`config.mk`:
```
export PLATFORM = ihp-sg13g2
export DESIGN_NAME = ram_arbiter_flat
export DESIGN_NICKNAME = d
export VERILOG_FILES = /design/src/rtl/ram_arbiter_if.sv /design/src/rtl/ram_arbiter.sv /design/src/flat_wrapper.sv
export SDC_FILE = /design/constraint.sdc
export NUM_CORES = 1
export LEC_CHECK = 0
export ABC_AREA = 1
export BUFFER_PORTS_ARGS = -buffer_cell sg13g2_buf_2
export CAP_MARGIN = 20
export CORE_UTILIZATION = 49
export CTS_BUF_LIST = sg13g2_buf_4 sg13g2_buf_8
export DETAILED_ROUTE_END_ITERATION = 8
export GPL_TIMING_DRIVEN = 0
export PLACE_DENSITY = 0.83
export SLEW_MARGIN = 15
export SYNTH_ARGS = -nofsm -noshare
export SYNTH_HDL_FRONTEND = slang
export SYNTH_SLANG_ARGS = --single-unit
```
`constraint.sdc`:
```
create_clock -name clk -period 2.1 [get_ports clk]
set_input_delay 0.21 -clock clk [delete_from_list [all_inputs] [get_ports clk]]
set_output_delay 0.21 -clock clk [all_outputs]
set_load 0.02 [all_outputs]
```
`src/rtl/ram_arbiter_if.sv`:
```
// Bus bundle between the two requesters, the arbiter and the single-port RAM.
// The slave side is the arbiter; the master side is its environment
// (instruction-fetch master, load/store master and the RAM itself).
interface ram_arbiter_if;
   logic        m0_req;
   logic [15:0] m0_addr;
   logic [15:0] m0_wdata;
   logic [1:0]  m0_be;
   logic        m0_we;
   logic        m0_ack;
   logic [15:0] m0_rdata;
   logic        m0_err;

   logic        m1_req;
   logic [15:0] m1_addr;
   logic [15:0] m1_wdata;
   logic [1:0]  m1_be;
   logic        m1_we;
   logic        m1_ack;
   logic [15:0] m1_rdata;
   logic        m1_err;

   logic [15:0] ram_address;
   logic [15:0] ram_data_in;
   logic [1:0]  ram_be;
   logic        ram_we;
   logic [15:0] ram_data_out;

   modport slave (
      input  m0_req, m0_addr, m0_wdata, m0_be, m0_we,
      output m0_ack, m0_rdata, m0_err,
      input  m1_req, m1_addr, m1_wdata, m1_be, m1_we,
      output m1_ack, m1_rdata, m1_err,
      output ram_address, ram_data_in, ram_be, ram_we,
      input  ram_data_out
   );

   modport master (
      output m0_req, m0_addr, m0_wdata, m0_be, m0_we,
      input  m0_ack, m0_rdata, m0_err,
      output m1_req, m1_addr, m1_wdata, m1_be, m1_we,
      input  m1_ack, m1_rdata, m1_err,
      input  ram_address, ram_data_in, ram_be, ram_we,
      output ram_data_out
   );
endinterface

```
`src/rtl/ram_arbiter.sv`:
```
// Two-master arbiter/sequencer in front of a single-port byte-addressable RAM.
// Every access takes IDLE -> ACCESS -> RESP; the granted request is latched,
// range-checked, driven to the RAM for one cycle and answered with an ack pulse.
module ram_arbiter #(
   parameter int unsigned MEM_BYTES = 256,
   parameter bit          PRIO_MODE = 1'b0
) (
   input  logic         clk,
   input  logic         reset,
   ram_arbiter_if.slave bus,
   output logic         busy
);

   localparam int unsigned AW        = 16;
   localparam int unsigned DW        = 16;
   localparam int unsigned BEW       = 2;
   localparam int unsigned LAST_ADDR = MEM_BYTES - 1;
   localparam logic [BEW-1:0] BE_BYTE = 2'b01;

   typedef enum logic [1:0] {
      IDLE   = 2'd0,
      ACCESS = 2'd1,
      RESP   = 2'd2
   } state_t;

   state_t         state_q, state_d;
   logic           rr_q, rr_d;            // 0 = master 0 holds the turn
   logic           id_q, id_d;            // granted master
   logic [AW-1:0]  addr_q, addr_d;
   logic [DW-1:0]  wdata_q, wdata_d;
   logic [BEW-1:0] be_q, be_d;
   logic           we_q, we_d;
   logic           err_q, err_d;
   logic           ram_we_q, ram_we_d;
   logic           m0_ack_q, m0_ack_d;
   logic           m1_ack_q, m1_ack_d;
   logic [DW-1:0]  m0_rdata_q, m0_rdata_d;
   logic [DW-1:0]  m1_rdata_q, m1_rdata_d;
   logic           m0_err_q, m0_err_d;
   logic           m1_err_q, m1_err_d;
   logic           busy_q, busy_d;

   logic           gnt1_c;
   logic [DW-1:0]  rd_val_c;

   // Next-state, grant, latch and response computation
   always_comb begin
      state_d    = state_q;
      rr_d       = rr_q;
      id_d       = id_q;
      addr_d     = addr_q;
      wdata_d    = wdata_q;
      be_d       = be_q;
      we_d       = we_q;
      err_d      = err_q;
      ram_we_d   = 1'b0;
      m0_ack_d   = 1'b0;
      m1_ack_d   = 1'b0;
      m0_rdata_d = '0;
      m1_rdata_d = '0;
      m0_err_d   = 1'b0;
      m1_err_d   = 1'b0;

      // master 1 wins when alone, or on a tie when round-robin points at it
      gnt1_c   = bus.m1_req & (~bus.m0_req | (~PRIO_MODE & rr_q));
      rd_val_c = err_q ? '0 :
                 ((be_q == BE_BYTE) ? {8'h00, bus.ram_data_out[7:0]} : bus.ram_data_out);

      case (state_q)
         IDLE: begin
            if (bus.m0_req | bus.m1_req) begin
               id_d     = gnt1_c;
               addr_d   = gnt1_c ? bus.m1_addr  : bus.m0_addr;
               wdata_d  = gnt1_c ? bus.m1_wdata : bus.m0_wdata;
               be_d     = gnt1_c ? bus.m1_be    : bus.m0_be;
               we_d     = gnt1_c ? bus.m1_we    : bus.m0_we;
               // a word access at the last byte would spill past the RAM
               err_d    = (32'(addr_d) >= MEM_BYTES) |
                          ((be_d != BE_BYTE) & (32'(addr_d) == LAST_ADDR));
               ram_we_d = we_d & ~err_d;
               rr_d     = ~rr_q;
               state_d  = ACCESS;
            end
         end
         ACCESS: begin
            if (id_q) begin
               m1_ack_d   = 1'b1;
               m1_rdata_d = rd_val_c;
               m1_err_d   = err_q;
            end else begin
               m0_ack_d   = 1'b1;
               m0_rdata_d = rd_val_c;
               m0_err_d   = err_q;
            end
            state_d = RESP;
         end
         RESP: begin
            state_d = IDLE;
         end
         default: begin
            state_d = IDLE;
         end
      endcase

      busy_d = (state_d != IDLE);
   end

   // State and output registers; reset abandons any access in flight
   always_ff @(posedge clk or posedge reset) begin
      if (reset) begin
         state_q    <= IDLE;
         rr_q       <= 1'b0;
         id_q       <= 1'b0;
         addr_q     <= '0;
         wdata_q    <= '0;
         be_q       <= '0;
         we_q       <= 1'b0;
         err_q      <= 1'b0;
         ram_we_q   <= 1'b0;
         m0_ack_q   <= 1'b0;
         m1_ack_q   <= 1'b0;
         m0_rdata_q <= '0;
         m1_rdata_q <= '0;
         m0_err_q   <= 1'b0;
         m1_err_q   <= 1'b0;
         busy_q     <= 1'b0;
      end else begin
         state_q    <= state_d;
         rr_q       <= rr_d;
         id_q       <= id_d;
         addr_q     <= addr_d;
         wdata_q    <= wdata_d;
         be_q       <= be_d;
         we_q       <= we_d;
         err_q      <= err_d;
         ram_we_q   <= ram_we_d;
         m0_ack_q   <= m0_ack_d;
         m1_ack_q   <= m1_ack_d;
         m0_rdata_q <= m0_rdata_d;
         m1_rdata_q <= m1_rdata_d;
         m0_err_q   <= m0_err_d;
         m1_err_q   <= m1_err_d;
         busy_q     <= busy_d;
      end
   end

   // RAM side is driven straight from the access latch
   assign bus.ram_address = addr_q;
   assign bus.ram_data_in = wdata_q;
   assign bus.ram_be      = be_q;
   assign bus.ram_we      = ram_we_q;

   assign bus.m0_ack   = m0_ack_q;
   assign bus.m0_rdata = m0_rdata_q;
   assign bus.m0_err   = m0_err_q;
   assign bus.m1_ack   = m1_ack_q;
   assign bus.m1_rdata = m1_rdata_q;
   assign bus.m1_err   = m1_err_q;
   assign busy         = busy_q;

endmodule

```
`src/flat_wrapper.sv`:
```
// flat-port wrapper written by rule: the top's interface ports become plain ports
module ram_arbiter_flat 
#(
   parameter int unsigned MEM_BYTES = 256,
   parameter bit          PRIO_MODE = 1'b0
)
  (clk, reset, busy, bus_m0_req, bus_m0_addr, bus_m0_wdata, bus_m0_be, bus_m0_we, bus_m0_ack, bus_m0_rdata, bus_m0_err, bus_m1_req, bus_m1_addr, bus_m1_wdata, bus_m1_be, bus_m1_we, bus_m1_ack, bus_m1_rdata, bus_m1_err, bus_ram_address, bus_ram_data_in, bus_ram_be, bus_ram_we, bus_ram_data_out);
  ram_arbiter_if bus_i ();
  input  logic clk;
  input  logic reset;
  output logic busy;
  input wire logic [$bits(bus_i.m0_req)-1:0] bus_m0_req;
  input wire logic [$bits(bus_i.m0_addr)-1:0] bus_m0_addr;
  input wire logic [$bits(bus_i.m0_wdata)-1:0] bus_m0_wdata;
  input wire logic [$bits(bus_i.m0_be)-1:0] bus_m0_be;
  input wire logic [$bits(bus_i.m0_we)-1:0] bus_m0_we;
  output wire logic [$bits(bus_i.m0_ack)-1:0] bus_m0_ack;
  output wire logic [$bits(bus_i.m0_rdata)-1:0] bus_m0_rdata;
  output wire logic [$bits(bus_i.m0_err)-1:0] bus_m0_err;
  input wire logic [$bits(bus_i.m1_req)-1:0] bus_m1_req;
  input wire logic [$bits(bus_i.m1_addr)-1:0] bus_m1_addr;
  input wire logic [$bits(bus_i.m1_wdata)-1:0] bus_m1_wdata;
  input wire logic [$bits(bus_i.m1_be)-1:0] bus_m1_be;
  input wire logic [$bits(bus_i.m1_we)-1:0] bus_m1_we;
  output wire logic [$bits(bus_i.m1_ack)-1:0] bus_m1_ack;
  output wire logic [$bits(bus_i.m1_rdata)-1:0] bus_m1_rdata;
  output wire logic [$bits(bus_i.m1_err)-1:0] bus_m1_err;
  output wire logic [$bits(bus_i.ram_address)-1:0] bus_ram_address;
  output wire logic [$bits(bus_i.ram_data_in)-1:0] bus_ram_data_in;
  output wire logic [$bits(bus_i.ram_be)-1:0] bus_ram_be;
  output wire logic [$bits(bus_i.ram_we)-1:0] bus_ram_we;
  input wire logic [$bits(bus_i.ram_data_out)-1:0] bus_ram_data_out;
  assign bus_i.m0_req = bus_m0_req;
  assign bus_i.m0_addr = bus_m0_addr;
  assign bus_i.m0_wdata = bus_m0_wdata;
  assign bus_i.m0_be = bus_m0_be;
  assign bus_i.m0_we = bus_m0_we;
  assign bus_m0_ack = bus_i.m0_ack;
  assign bus_m0_rdata = bus_i.m0_rdata;
  assign bus_m0_err = bus_i.m0_err;
  assign bus_i.m1_req = bus_m1_req;
  assign bus_i.m1_addr = bus_m1_addr;
  assign bus_i.m1_wdata = bus_m1_wdata;
  assign bus_i.m1_be = bus_m1_be;
  assign bus_i.m1_we = bus_m1_we;
  assign bus_m1_ack = bus_i.m1_ack;
  assign bus_m1_rdata = bus_i.m1_rdata;
  assign bus_m1_err = bus_i.m1_err;
  assign bus_ram_address = bus_i.ram_address;
  assign bus_ram_data_in = bus_i.ram_data_in;
  assign bus_ram_be = bus_i.ram_be;
  assign bus_ram_we = bus_i.ram_we;
  assign bus_i.ram_data_out = bus_ram_data_out;
  ram_arbiter #(.MEM_BYTES(MEM_BYTES), .PRIO_MODE(PRIO_MODE)) u_core (.clk(clk), .reset(reset), .bus(bus_i), .busy(busy));
endmodule
```
; ---- Word-level counts from Yosys, hierarchy flattened
; Index checks and enable logic that the tools add are counted.
; Widths: inputs -> output; s select.
[totals]
regBits = 77
latchBits = 0
ramBits = 0
rom_bits = 0
inputBits = 90
output_inout_bits = 72
elab_cells = 54
mem_count = 0
[op_classes]
addsub = 0
mul = 0
div = 0
order_cmp = 1
n_eq_ne = 4
shifts = 0
n_mux = 22
bitwise_logic = 9
n_reduce_logical = 3
[ops]
columns = cell, n
row1 = $mux 16, 8
row2 = $eq 16x8->1 const B, 1
row3 = $ge 16x9->1 const B, 1
row4 = $mux 1, 11
row5 = $eq 2x1->1 const B, 2
row6 = $mux 2, 2
row7 = $pmux 2 s2, 1
row8 = $and 1x1->1, 3
row9 = $not 1->1, 3
row10 = $or 1x1->1, 3
row11 = $logic_not 2->1, 1
row12 = $ne 2x1->1 const B, 1
row13 = $reduce_and 2->1, 1
row14 = $reduce_bool 2->1, 1

; ---- Depth between registers and ports, before layout
; Gate-level depths: netlist (run 1).
[depth]
ltp_word = 11
mapped_depth = 11
ltp_nobuf = 10

; ---- Least setup slack after synthesis (run 1)
; OpenSTA, ideal clock, no wires.
[synth_path]
kind = reg2reg
startpoint = register u_core.rr_q
endpoint = register u_core.err_q
setup_ns = 0.120
arrival_ns = 0.837
required_ns = 1.980
setup_slack_ns = 1.144
stages_incl_launch_ff = 12
n_path_buf = 1
synth_period_minus_slack_ns = 0.956
cell_sequence = dfrbpq_1 > inv_4 > nand2_2 > nand2_2 > buf_8 > nand2_2 > nand2_2 > nor2_2 > nand3_1 > nor2b_2 > nor2_1 > nor2b_1
[synth_between]
elab_chain_len = 6
word_cells_on_any_way = 9
cone_classes = order compare: 1 / eq/ne: 2 / mux: 2 / bitwise: 4
[synth_lines]
columns = element, line_no
row1 = "start, declared", ram_arbiter.sv:27  ; logic rr_q, rr_d;
row2 = "start signal, assigned", ram_arbiter.sv:129  ; rr_q <= rr_d;
row3 = $or 1x1->1 (*), ram_arbiter.sv:65  ; gnt1_c = bus.m1_req & (~bus.m0_req | (~PRIO_MODE & rr_q));
row4 = $and 1x1->1 (*), ram_arbiter.sv:65
row5 = branches (longest 3 deep; another with $ge 16x9->1), n/a
row6 = $or 1x1->1 (*), ram_arbiter.sv:78  ; err_d = (32'(addr_d) >= MEM_BYTES) |
row7 = "end signal, assigned", ram_arbiter.sv:135  ; err_q <= err_d;
row8 = "end, declared", ram_arbiter.sv:33  ; logic err_q, err_d;
; Every way passes the cells marked *.
; A chain may end at the register's enable or synchronous reset.

; ---- Worst setup path in the final report (run 1)
[layout_path]
startpoint = register u_core.rr_q
endpoint = register u_core.wdata_q[3], in the netlist u_core.bus.ram_data_in[3]
[layout_between]
elab_chain_len = 3
[layout_lines]
columns = element, line_no
row1 = $or 1x1->1, ram_arbiter.sv:65
row2 = $and 1x1->1, ram_arbiter.sv:65
row3 = $mux 16, ram_arbiter.sv:74  ; wdata_d = gnt1_c ? bus.m1_wdata : bus.m0_wdata;
row4 = "end signal, assigned", ram_arbiter.sv:132  ; wdata_q <= wdata_d;
row5 = "end, declared", ram_arbiter.sv:30  ; logic [DW-1:0] wdata_q, wdata_d;
; No other way between the ends.

==> qor.json, run 1 <==
{
  "critPathArrivalTime_ns": 2.08,
  "run_status": "finished with violations",
  "post_route_cells_drive_above_1_share_pct": 37.01,
  "finalSetupViolations": 0,
  "flow.area_growth_from_synthesis_pct": 34.59,
  "remaining_drc_errors": 0,
  "area_of_the_mapped_netlist_mm2": 0.006116,
  "fin_total_pwr_mw": 4.836,
  "filler_cell_count_in_the_final_layout": 616,
  "p_per_area_mw_per_mm2": 587.4,
  "post_cts.repair.setup_buffers": 0,
  "synth_seq_cells": 77,
  "nWellTaps": 0,
  "slew_limit_headroom_pct": 87.66,
  "placement_rows": 29,
  "firstDrtPassIters": 4,
  "clk_pin_slew_worst_paths_ns": 0.03,
  "initial_util_pct": 50.10,
  "detail_route.wirelength_mm": 14.34,
  "synthesis.instances": 347,
  "syn_area_per_cell_um2": 17.63,
  "numCtsBuffers": 17,
  "timing.clock.skew_ns": 0.003216,
  "die_area_mm2": 0.02153,
  "cts_sinks": 77,
  "drv_cap": 0,
  "yosysUniqueCellTypes": 25,
  "clock_tree.buffer_depth": 2,
  "initial_antenna_violation_count": 0,
  "critical_path_class": "register to register",
  "area_used_by_multi_input_combinational_logic_mm2": 0.001834,
  "worst_ep_required_time_ns": 2.29,
  "final_min_period_over_clock_period_pct": 89.97,
  "holdCritPathClass": "primary input to register",
  "worst_skew_pair.late_latency_ns": 0.33,
  "peakVddDrop_mv": 6.860,
  "routed-via-count": 3004,
  "congestion_overflow_gr": 0,
  "achievable-frequency_mhz": 529.3,
  "grt_first_pass_wirelength_mm": 21.52,
  "drt-wirelength-per-cell_um": 25.52,
  "seq_area_mm2": 0.003772,
  "ys_seq_area_share_pct": 61.68,
  "worstMarginPinSlew_ns": 0.3094,
  "postSynthNetCount": 437,
  "fanout_violations": 1,
  "yosysWarnings": 1,
  "buffer_ports.inserted": 161,
  "final.min_clock_period_ns": 1.889,
  "rsz0062_at_grt": "false",
  "cts_hold_buffers": 0,
  "cts_htree_levels": 4,
  "detail_route.vias_per_cell": 5.345,
  "hold_viol": 0,
  "post-route-cell-area_mm2": 0.008232,
  "p_leak_nw": 299.6,
  "grt_start_max_net_pins": 17,
  "drv_slew": 0,
  "die-height_um": 146.7,
  "boundaryPins": 162,
  "placeableCoreArea_mm2": 0.01221,
  "design.final.nets": 651,
  "critical_path.endpoint_type": "register",
  "gp_congestion": 0.5754,
  "antenna_cells": 0,
  "buffer_cell_driving_the_clock_tree_root": "buf_4",
  "vias_in_the_first_global_route": 3160,
  "timing.critical_path.from_type": "register",
  "tritoncts": "done",
  "cp_max_fo": 8,
  "grt.total_usage_pct": 9.064,
  "antenna_violating_nets_post_route": 0,
  "post_cts.resized_instances": 0,
  "place_hpwl_mm": 11.98,
  "drt_first_iter_violations": 146,
  "floorplan.die.width_um": 146.7,
  "detailed_place.area_mm2": 0.007824,
  "violations": "max-fanout violations"
}
[final timing paths]
kind / from / cells after the start / slack [ns] / to
min in group asynchronous: reset / 4 / 0.39 / u_core.bus.m1_rdata[8]
worst max register to register: u_core.rr_q / 12 / 0.21 / u_core.bus.ram_data_in[3]
max in group asynchronous: reset / 7 / 1.03 / u_core.bus.m0_rdata[1]
worst min register to register: u_core.state_q[1] / 1 / 0.27 / u_core.busy
worst min-delay path: bus_ram_data_out[13] / 3 / 0.05 / u_core.bus.m1_rdata[13]
worst max-delay path: u_core.rr_q / 12 / 0.21 / u_core.bus.ram_data_in[3]
[cell type report]
| cell class | instances | area share (%) |
|---|---|---|
| Clock inverter | 3 | 0.1984 |
| Clock buffer | 17 | 4.761 |
| Inverter | 51 | 3.482 |
| Sequential cell | 77 | 45.82 |
| Multi-Input combinational cell | 199 | 22.28 |
| Timing Repair Buffer | 195 | 20.74 |
| Buffer | 20 | 2.711 |
[stage by stage]
stage / worst slack, ns / utilization [%] / std cells / setup TNS (ns) / hold slack [ns]
after floorplan: 0.3443 / - / 347 / 0 / 0.2395
after global placement: -0.1108 / 62.07 / 508 / -8.066 / 0.2480
after detailed placement: 0.1285 / 64.09 / 542 / 0 / 0.2612
after CTS: 0.1978 / 67.43 / 562 / 0 / 0.03268
after global routing: 0.04712 / 67.43 / 562 / 0 / 0.02278
final: 0.2107 / 67.43 / 562 / 0 / 0.04633
[Yosys cell counts (all sizes together)]
master	n	area [um^2]
dfrbpq	77	3772
nand2	57	453.6
inv	51	286.7
nor3	34	308.4
a21oi	32	301.2
nor2	21	156.0
buf	20	223.2
a22oi	16	173.6
nand2b	14	154.2
nand3	8	72.58
o21ai	5	45.36
mux2	4	72.58
nand3b	4	50.80
nor2b	3	30.84
xnor2	1	14.52
[registers in the layout, indices dropped and copies added (netlist names), 2 cells and up]
register	count
u_core.bus.m0_rdata	16
u_core.state_q	2
u_core.bus.ram_data_in	16
u_core.bus.ram_address	16
u_core.bus.ram_be	2
u_core.bus.m1_rdata	16
[critical path, stage by stage (launching register included)]
cell,delay [ns]
dfrbpq_1,0.19
inv_4,0.04
nand2_2,0.05
nand2_2,0.04
buf_1,0.19
buf_8,0.13
buf_1,0.26
buf_16,0.15
buf_1,0.18
buf_2,0.14
buf_1,0.17
a21oi_1,0.12
a22oi_1,0.09
[cell usage in the layout, fill, tap and decap left out, drive strengths merged]
cell type and instances:
nand3b 4, mux2 4, nor3 34, a21oi 32, o21ai 5, a22oi 16
nand2 57, nor2b 3, inv 54, xnor2 1, nor2 21, dfrbpq 77
nand2b 14, buf 232, nand3 8
[layer usage]
metal | wire length [um] | vias to the layer above | GRT usage [%]
Metal5 | 0 | - | 0
Metal4 | 293 | 0 | 0.2145
Metal3 | 6176 | 52 | 13.79
Metal2 | 7872 | 1346 | 23.44
Metal1 | - | 1606 | -
[cells by family (layout without fill, tap and decap cells)]
group	after synthesis	after routing	share of synthesized area [%]
AOI/OAI and AO/OA	53	53	8.505
xor gates and xnor gates	1	1	0.2373
and+or+nand+nor	141	141	20.06
buffers and inverters	71	286	8.337
muxes	4	4	1.187
DFF	77	77	61.68
[power breakdown]
group	internal (mW)	total (mW)	switching [mW]
combinational	0.501	1.27	0.772
sequential	2.50	2.62	0.118
clock	0.577	0.943	0.365
No activity file was read; power rests on OpenSTA's default activity.
==> run 2, diff against run 1 <==
- PLACE_DENSITY: 0.83 -> unset
- PLACE_DENSITY_LB_ADDON: unset -> 0.05
==> qor.json, run 2 (synthesized netlist as in run 1, its figures left out) <==
{
  "grt_start_max_net_pins": {"value": 17, "change": "unchanged"},
  "fanout_violations": {"value": 1, "change": "unchanged"},
  "placeableCoreArea": {"value": 0.01221, "unit": "mm^2", "change": "unchanged"},
  "timing.clock.skew": {"value": 0.003784, "unit": "ns", "change": "was 0.003216 ns"},
  "antenna_cells": {"value": 0, "change": "unchanged"},
  "congestion_overflow_gr": {"value": 0, "change": "unchanged"},
  "cts_htree_levels": {"value": 4, "change": "unchanged"},
  "detail_route.wirelength": {"value": 14.20, "unit": "mm", "change": "was 14.34 mm"},
  "numCtsBuffers": {"value": 17, "change": "unchanged"},
  "gp_congestion": {"value": 0.5591, "change": "was 0.5754"},
  "clock_tree.buffer_depth": {"value": 2, "change": "unchanged"},
  "flow.area_growth_from_synthesis": {"value": 34.71, "unit": "%", "change": "was 34.59%"},
  "antenna_violating_nets_post_route": {"value": 0, "change": "unchanged"},
  "place_hpwl": {"value": 11.54, "unit": "mm", "change": "was 11.98 mm"},
  "post_cts.repair.setup_buffers": {"value": 0, "change": "unchanged"},
  "mostFrequentLayoutCells": {"value": "buf_2, dfrbpq_1, inv_1, buf_1, nand2_1", "change": "unchanged"},
  "critPathArrivalTime": {"value": 2.09, "unit": "ns", "change": "was 2.08 ns"},
  "die-height": {"value": 146.7, "unit": "um", "change": "unchanged"},
  "drv_cap": {"value": 0, "change": "unchanged"},
  "drt-wirelength-per-cell": {"value": 25.23, "unit": "um", "change": "was 25.52 um"},
  "fin_cells": {"value": 563, "change": "was 562"},
  "p_leak": {"value": 299.3, "unit": "nW", "change": "was 299.6 nW"},
  "drt_first_iter_violations": {"value": 139, "change": "was 146"},
  "final.min_clock_period": {"value": 1.883, "unit": "ns", "change": "was 1.889 ns"},
  "worst_ep_required_time": {"value": 2.30, "unit": "ns", "change": "was 2.29 ns"},
  "detail_route.vias_per_cell": {"value": 5.290, "change": "was 5.345"},
  "mostFrequentLayoutCell": {"value": "buf_2", "change": "unchanged"},
  "postLayoutSetupSlackWorst": {"value": 0.2166, "unit": "ns", "change": "was 0.2107 ns"},
  "boundaryPins": {"value": 162, "change": "unchanged"},
  "floorplan.die.width": {"value": 146.7, "unit": "um", "change": "unchanged"},
  "initial_util": {"value": 50.10, "unit": "%", "change": "unchanged"},
  "die_area": {"value": 0.02153, "unit": "mm^2", "change": "unchanged"},
  "achievable-frequency": {"value": 531.0, "unit": "MHz", "change": "was 529.3 MHz"},
  "sw_frac_of_total": {"value": 25.89, "unit": "%", "change": "was 25.95%"},
  "buffer_cell_driving_the_clock_tree_root": {"value": "buf_4", "change": "unchanged"},
  "pwr-share-comb": {"value": 26.2, "unit": "%", "change": "was 26.3%"},
  "cts_sinks": {"value": 77, "change": "unchanged"},
  "routed_metal2_length": {"value": 7.698, "unit": "mm", "change": "was 7.872 mm"},
  "post_cts.resized_instances": {"value": 0, "change": "unchanged"},
  "p_clk_share": {"value": 19.7, "unit": "%", "change": "was 19.5%"},
  "metal4WireLength": {"value": 272, "unit": "um", "change": "was 293 um"},
  "drv_slew": {"value": 0, "change": "unchanged"},
  "fin_worst_hold_slack": {"value": 0.03757, "unit": "ns", "change": "was 0.04633 ns"},
  "timing.critical_path.from_type": {"value": "register", "change": "unchanged"},
  "rsz0062_at_grt": {"value": "false", "change": "unchanged"},
  "dp_cells": {"value": 543, "change": "was 542"},
  "placement_rows": {"value": 29, "change": "unchanged"},
  "grt.total_usage": {"value": 9.092, "unit": "%", "change": "was 9.064%"},
  "initial_antenna_violation_count": {"value": 0, "change": "unchanged"},
  "grt_first_pass_wirelength": {"value": 21.56, "unit": "mm", "change": "was 21.52 mm"},
  "hold_viol": {"value": 0, "change": "unchanged"},
  "firstDrtPassIters": {"value": 4, "change": "unchanged"},
  "worst_skew_pair.late_latency": {"value": 0.33, "unit": "ns", "change": "about the same"},
  "design.final.nets": {"value": 652, "change": "was 651"},
  "slew_limit_headroom": {"value": 87.65, "unit": "%", "change": "was 87.66%"},
  "routed-via-count": {"value": 2978, "change": "was 3,004"},
  "remaining_drc_errors": {"value": 0, "change": "unchanged"},
  "peakVddDrop": {"value": 9.394, "unit": "mV", "change": "was 6.860 mV"},
  "post_route_cells_drive_above_1_share": {"value": 36.94, "unit": "%", "change": "was 37.01%"},
  "critical_path.endpoint_type": {"value": "register", "change": "unchanged"},
  "dp_slack": {"value": 0.1307, "unit": "ns", "change": "was 0.1285 ns"},
  "final_min_period_over_clock_period": {"value": 89.68, "unit": "%", "change": "was 89.97%"},
  "p_per_area": {"value": 586.6, "unit": "mW/mm^2", "change": "was 587.4 mW/mm^2"},
  "p_switching": {"value": 1.251, "unit": "mW", "change": "was 1.255 mW"},
  "tritoncts": {"value": "done", "change": "unchanged"},
  "finalSetupViolations": {"value": 0, "change": "unchanged"},
  "cp_max_fo": {"value": 8, "change": "unchanged"},
  "holdCritPathClass": {"value": "primary input to register", "change": "unchanged"},
  "finalSetupTns": {"value": 0, "unit": "ns", "change": "unchanged"},
  "worstMarginPinSlew": {"value": 0.3097, "unit": "ns", "change": "was 0.3094 ns"},
  "buffer_ports.inserted": {"value": 161, "change": "unchanged"},
  "routed_metal3_length": {"value": 6.230, "unit": "mm", "change": "was 6.176 mm"},
  "critical_path_class": {"value": "register to register", "change": "unchanged"},
  "violations": {"value": "max-fanout violations", "change": "unchanged"},
  "vias_in_the_first_global_route": {"value": 3113, "change": "was 3,160"},
  "pwr-share-seq": {"value": 54.1, "unit": "%", "change": "was 54.2%"},
  "run_status": {"value": "finished with violations", "change": "unchanged"},
  "nWellTaps": {"value": 0, "change": "unchanged"},
  "cts_hold_buffers": {"value": 0, "change": "unchanged"},
  "internal-power": {"value": 3.581, "unit": "mW", "change": "about the same"},
  "clk_pin_slew_worst_paths": {"value": 0.04, "unit": "ns", "change": "was 0.03 ns"}
}
run 2: cell types whose count changed in the layout (fill, tap and decap cells not counted), sizes merged:
cell / delta
buf: +1
run 2: worst paths after layout:
check	endpoint	slack, ns	cells after the start	from
max in group asynchronous	u_core.bus.m0_rdata[8]	1.18	6	reset
hold reg to reg	u_core.busy	0.26	1	u_core.state_q[1]
setup / recovery	u_core.bus.ram_data_in[8]	0.22	12	u_core.rr_q
hold / removal	u_core.bus.m0_rdata[6]	0.04	3	bus_ram_data_out[6]
min in group asynchronous	u_core.bus.m1_rdata[8]	0.37	4	reset
setup reg to reg	u_core.bus.ram_data_in[8]	0.22	12	u_core.rr_q
run 2: metrics by stage:
step | util (%) | cell area, um^2 | total power, mW
after floorplan | - | 6116 | 3.351
after global placement | 62.07 | 7577 | 3.835
after detailed placement | 64.15 | 7831 | 3.917
after CTS | 67.49 | 8239 | 4.864
after global routing | 67.49 | 8239 | 5.060
final | 67.49 | 8239 | 4.833
run 2: power groups by stage:
stage	clock (mW)	combinational [mW]	sequential (mW)
2_1_floorplan	0	0.526	2.82
3_3_place_gp	0	1.20	2.64
3_5_place_dp	0	1.29	2.63
4_1_cts	0.966	1.28	2.62
5_1_grt	1.02	1.40	2.64
6_report	0.951	1.27	2.61
run 2: layer usage:
layer / global-route usage [%] / vias up / share of wire [%]
Metal1: - / 1611 / -
Metal2: 23.57 / 1321 / 54
Metal3: 13.82 / 44 / 44
Metal4: 0.1716 / 2 / 1.9
Metal5: 0 / - / 0.014
run 2: final cells by class:
class	instances	area, um^2
fillers	621	3968
flip-flops and latches	77	3772
multi-input cells	199	1834
repair buffers	196	1715
clock buffers	17	391.9
inverters	51	286.7
plain buffers	20	223.2
clock inverters	3	16.33
run 2: critical path, stage by stage (launching register included):
cell	delay (ns)
dfrbpq_1	0.19
inv_4	0.04
nand2_2	0.05
nand2_2	0.05
buf_1	0.20
buf_8	0.13
buf_1	0.27
buf_16	0.15
buf_1	0.18
buf_2	0.14
buf_1	0.17
a21oi_1	0.11
a22oi_1	0.09
==> run 3, diff against run 2 <==
- SETUP_SLACK_MARGIN: unset -> 0.4
==> qor.json, run 3 (synthesized netlist as in run 1, its figures left out) <==
{
  "detailed_place.area": {"value": 0.007818, "unit": "mm^2", "change": "was 0.007831 mm^2"},
  "initial_antenna_violation_count": {"value": 0, "change": "unchanged"},
  "floorplan.die.width": {"value": 146.7, "unit": "um", "change": "unchanged"},
  "whs_endpoint": {"value": "u_core.bus.m0_rdata[12]", "change": "was u_core.bus.m0_rdata[6]"},
  "fin_worst_hold_slack": {"value": 0.03936, "unit": "ns", "change": "was 0.03757 ns"},
  "design.final.nets": {"value": 650, "change": "was 652"},
  "cts_htree_levels": {"value": 4, "change": "unchanged"},
  "p_clk_share": {"value": 19.7, "unit": "%", "change": "about the same"},
  "pwr-share-seq": {"value": 54.1, "unit": "%", "change": "about the same"},
  "antenna_violating_nets_post_route": {"value": 0, "change": "unchanged"},
  "p_per_area": {"value": 587.6, "unit": "mW/mm^2", "change": "was 586.6 mW/mm^2"},
  "dp_cells": {"value": 541, "change": "was 543"},
  "grt.metal3_usage": {"value": 14.05, "unit": "%", "change": "was 13.82%"},
  "fanout_violations": {"value": 1, "change": "unchanged"},
  "placeableCoreArea": {"value": 0.01221, "unit": "mm^2", "change": "unchanged"},
  "timing.critical_path.from_type": {"value": "register", "change": "unchanged"},
  "peakVddDrop": {"value": 9.359, "unit": "mV", "change": "was 9.394 mV"},
  "remaining_drc_errors": {"value": 0, "change": "unchanged"},
  "critPathArrivalTime": {"value": 1.72, "unit": "ns", "change": "was 2.09 ns"},
  "firstDrtPassIters": {"value": 4, "change": "unchanged"},
  "achievable-frequency": {"value": 656.9, "unit": "MHz", "change": "was 531.0 MHz"},
  "postLayoutCoreUtil": {"value": 67.45, "unit": "%", "change": "was 67.49%"},
  "r2r_slack": {"value": 0.58, "unit": "ns", "change": "was 0.22 ns"},
  "pwr-share-comb": {"value": 26.2, "unit": "%", "change": "about the same"},
  "finalSetupTns": {"value": 0, "unit": "ns", "change": "unchanged"},
  "post_route_cells_drive_above_1_share": {"value": 37.97, "unit": "%", "change": "was 36.94%"},
  "die_area": {"value": 0.02153, "unit": "mm^2", "change": "unchanged"},
  "metal2_usage": {"value": 22.78, "unit": "%", "change": "was 23.57%"},
  "initial_util": {"value": 50.10, "unit": "%", "change": "unchanged"},
  "gp_congestion": {"value": 0.5474, "change": "was 0.5591"},
  "boundaryPins": {"value": 162, "change": "unchanged"},
  "cts_sinks": {"value": 77, "change": "unchanged"},
  "tritoncts": {"value": "done", "change": "unchanged"},
  "drt-wirelength-per-cell": {"value": 25.28, "unit": "um", "change": "was 25.23 um"},
  "worstMarginPinSlew": {"value": 0.2358, "unit": "ns", "change": "was 0.3097 ns"},
  "run_status": {"value": "finished with violations", "change": "unchanged"},
  "fin_cells": {"value": 561, "change": "was 563"},
  "timing.clock.skew": {"value": 0.005064, "unit": "ns", "change": "was 0.003784 ns"},
  "postLayoutSetupSlackWorst": {"value": 0.5778, "unit": "ns", "change": "was 0.2166 ns"},
  "mostFrequentLayoutCells": {"value": "buf_2, dfrbpq_1, inv_1, nand2_1, buf_1", "change": "was buf_2, dfrbpq_1, inv_1, buf_1, nand2_1"},
  "grt_first_pass_wirelength": {"value": 21.31, "unit": "mm", "change": "was 21.56 mm"},
  "cp_max_fo": {"value": 8, "change": "unchanged"},
  "metal4WireLength": {"value": 378, "unit": "um", "change": "was 272 um"},
  "worstPathCellList": {"value": "inv_4, nand2_2, nand2_2, buf_2, buf_8, buf_2, buf_16, buf_2, buf_2, buf_2, a21oi_1, a22oi_1", "change": "was inv_4, nand2_2, nand2_2, buf_1, buf_8, buf_1, buf_16, buf_1, buf_2, buf_1, a21oi_1, a22oi_1"},
  "final_min_period_over_clock_period": {"value": 72.49, "unit": "%", "change": "was 89.68%"},
  "routed_metal2_length": {"value": 7.519, "unit": "mm", "change": "was 7.698 mm"},
  "fin_total_pwr": {"value": 4.839, "unit": "mW", "change": "was 4.833 mW"},
  "finalSetupViolations": {"value": 0, "change": "unchanged"},
  "final.min_clock_period": {"value": 1.522, "unit": "ns", "change": "was 1.883 ns"},
  "routed_metal3_length": {"value": 6.282, "unit": "mm", "change": "was 6.230 mm"},
  "mostFrequentLayoutCell": {"value": "buf_2", "change": "unchanged"},
  "sw_frac_of_total": {"value": 25.95, "unit": "%", "change": "was 25.89%"},
  "cpMostUsedCell": {"value": "buf_2", "change": "was buf_1"},
  "slew_limit_headroom": {"value": 90.60, "unit": "%", "change": "was 87.65%"},
  "vias_in_the_first_global_route": {"value": 3107, "change": "was 3,113"},
  "p_leak": {"value": 300.2, "unit": "nW", "change": "was 299.3 nW"},
  "worst_ep_required_time": {"value": 2.30, "unit": "ns", "change": "about the same"},
  "numCtsBuffers": {"value": 17, "change": "unchanged"},
  "clock_tree.buffer_depth": {"value": 2, "change": "unchanged"},
  "clk_pin_slew_worst_paths": {"value": 0.03, "unit": "ns", "change": "was 0.04 ns"},
  "die-height": {"value": 146.7, "unit": "um", "change": "unchanged"},
  "place_hpwl": {"value": 11.41, "unit": "mm", "change": "was 11.54 mm"},
  "grt.busiest_layer": {"value": "Metal2", "change": "unchanged"},
  "critical_path_class": {"value": "register to register", "change": "unchanged"},
  "holdCritPathClass": {"value": "primary input to register", "change": "unchanged"},
  "reg2reg_from": {"value": "u_core.rr_q", "change": "unchanged"},
  "routed-via-count": {"value": 2947, "change": "was 2,978"},
  "grt.total_usage": {"value": 9.003, "unit": "%", "change": "was 9.092%"},
  "filler_cell_count_in_the_final_layout": {"value": 626, "change": "was 621"},
  "critical_path.slowest_cell": {"value": "dfrbpq_1", "change": "was buf_1"},
  "hold-path-cell-count": {"value": 3, "change": "unchanged"},
  "drv_slew": {"value": 0, "change": "unchanged"},
  "dp_slack": {"value": 0.1110, "unit": "ns", "change": "was 0.1307 ns"},
  "drv_cap": {"value": 0, "change": "unchanged"},
  "hold_viol": {"value": 0, "change": "unchanged"},
  "violations": {"value": "max-fanout violations", "change": "unchanged"},
  "p_switching": {"value": 1.255, "unit": "mW", "change": "was 1.251 mW"},
  "worst_skew_pair.late_latency": {"value": 0.33, "unit": "ns", "change": "about the same"},
  "nWellTaps": {"value": 0, "change": "unchanged"},
  "placement_rows": {"value": 29, "change": "unchanged"},
  "congestion_overflow_gr": {"value": 0, "change": "unchanged"},
  "global_route.usage.metal4": {"value": 0.2574, "unit": "%", "change": "was 0.1716%"},
  "timing.hold.worst.start": {"value": "bus_ram_data_out[12]", "change": "was bus_ram_data_out[6]"},
  "antenna_cells": {"value": 0, "change": "unchanged"},
  "detail_route.vias_per_cell": {"value": 5.253, "change": "was 5.290"},
  "buffer_ports.inserted": {"value": 161, "change": "unchanged"},
  "flow.area_growth_from_synthesis": {"value": 34.62, "unit": "%", "change": "was 34.71%"},
  "buffer_cell_driving_the_clock_tree_root": {"value": "buf_4", "change": "unchanged"},
  "internal-power": {"value": 3.583, "unit": "mW", "change": "was 3.581 mW"},
  "critPathMaxStageDelay": {"value": 0.19, "unit": "ns", "change": "was 0.27 ns"},
  "grt_start_max_net_pins": {"value": 17, "change": "unchanged"},
  "r2r_cells": {"value": 12, "change": "unchanged"},
  "post-route-cell-area": {"value": 0.008234, "unit": "mm^2", "change": "was 0.008239 mm^2"},
  "critical_path.endpoint_type": {"value": "register", "change": "unchanged"},
  "drt_first_iter_violations": {"value": 137, "change": "was 139"},
  "critical_path.reg2reg.endpoint": {"value": "u_core.bus.ram_data_in[2]", "change": "was u_core.bus.ram_data_in[8]"},
  "detail_route.wirelength": {"value": 14.18, "unit": "mm", "change": "was 14.20 mm"},
  "rsz0062_at_grt": {"value": "false", "change": "unchanged"}
}
==> run 3: changes by cell type in the layout (fill, tap and decap cells not counted) <==
cell / delta
buf_1: -6
buf_2: +4
inv_1: -1
inv_2: +1
==> run 3: worst max-delay path by stage <==
stage | start | to | slack [ns] | depth (start not counted)
2_1_floorplan | reset | u_core.bus.m0_ack | 1.01 | 1
3_3_place_gp | reset | u_core.bus.ram_address[6] | 0.72 | 2
3_5_place_dp | bus_m0_req | u_core.bus.ram_data_in[7] | 0.11 | 12
4_1_cts | u_core.rr_q | u_core.bus.ram_data_in[2] | 0.41 | 12
5_1_grt | u_core.rr_q | u_core.bus.ram_data_in[2] | 0.44 | 12
6_report | u_core.rr_q | u_core.bus.ram_data_in[2] | 0.58 | 12
==> run 3: final cells by class <==
cell class	instances	area (um^2)	share of cell area [%]
clock inverters	3	16.33	0.1983
repair buffers	194	1707	20.74
clock buffers	17	391.9	4.760
inverters	51	288.5	3.504
flip-flops and latches	77	3772	45.81
multi-input cells	199	1834	22.28
plain buffers	20	223.2	2.710
==> run 3: worst max-delay path: cells and delay by family, from the launching register on <==
family	cells	cell delay, ns
buffers and inverters	8	0.94
and+or+nand+nor	2	0.10
DFF	1	0.19
AOI/OAI and AO/OA	2	0.16
==> run 3: power groups by stage <==
stage                     Clock [mW]  Sequential [mW]  Combinational [mW]
after global routing            1.03             2.65                1.40
final                          0.952             2.62                1.27
after detailed placement           0             2.63                1.29
after floorplan                    0             2.82               0.526
after CTS                      0.965             2.62                1.28
after global placement             0             2.64                1.20
==> run 3: timing repair <==
action                                 CTS  global route
cloned                                   0             0
resized for setup                        2             2
setup buffers                            0             0
setup endpoints to repair                8             8
pin swaps                                0             0
hold buffers                             0             0
endpoints found under the hold margin    0             0
==> run 3: routing by layer <==
layer   part of all wire [%]  vias up
Metal5                     0        -
Metal4                   2.7        0
Metal3                    44       59
Metal2                    53     1285
Metal1                     -     1603
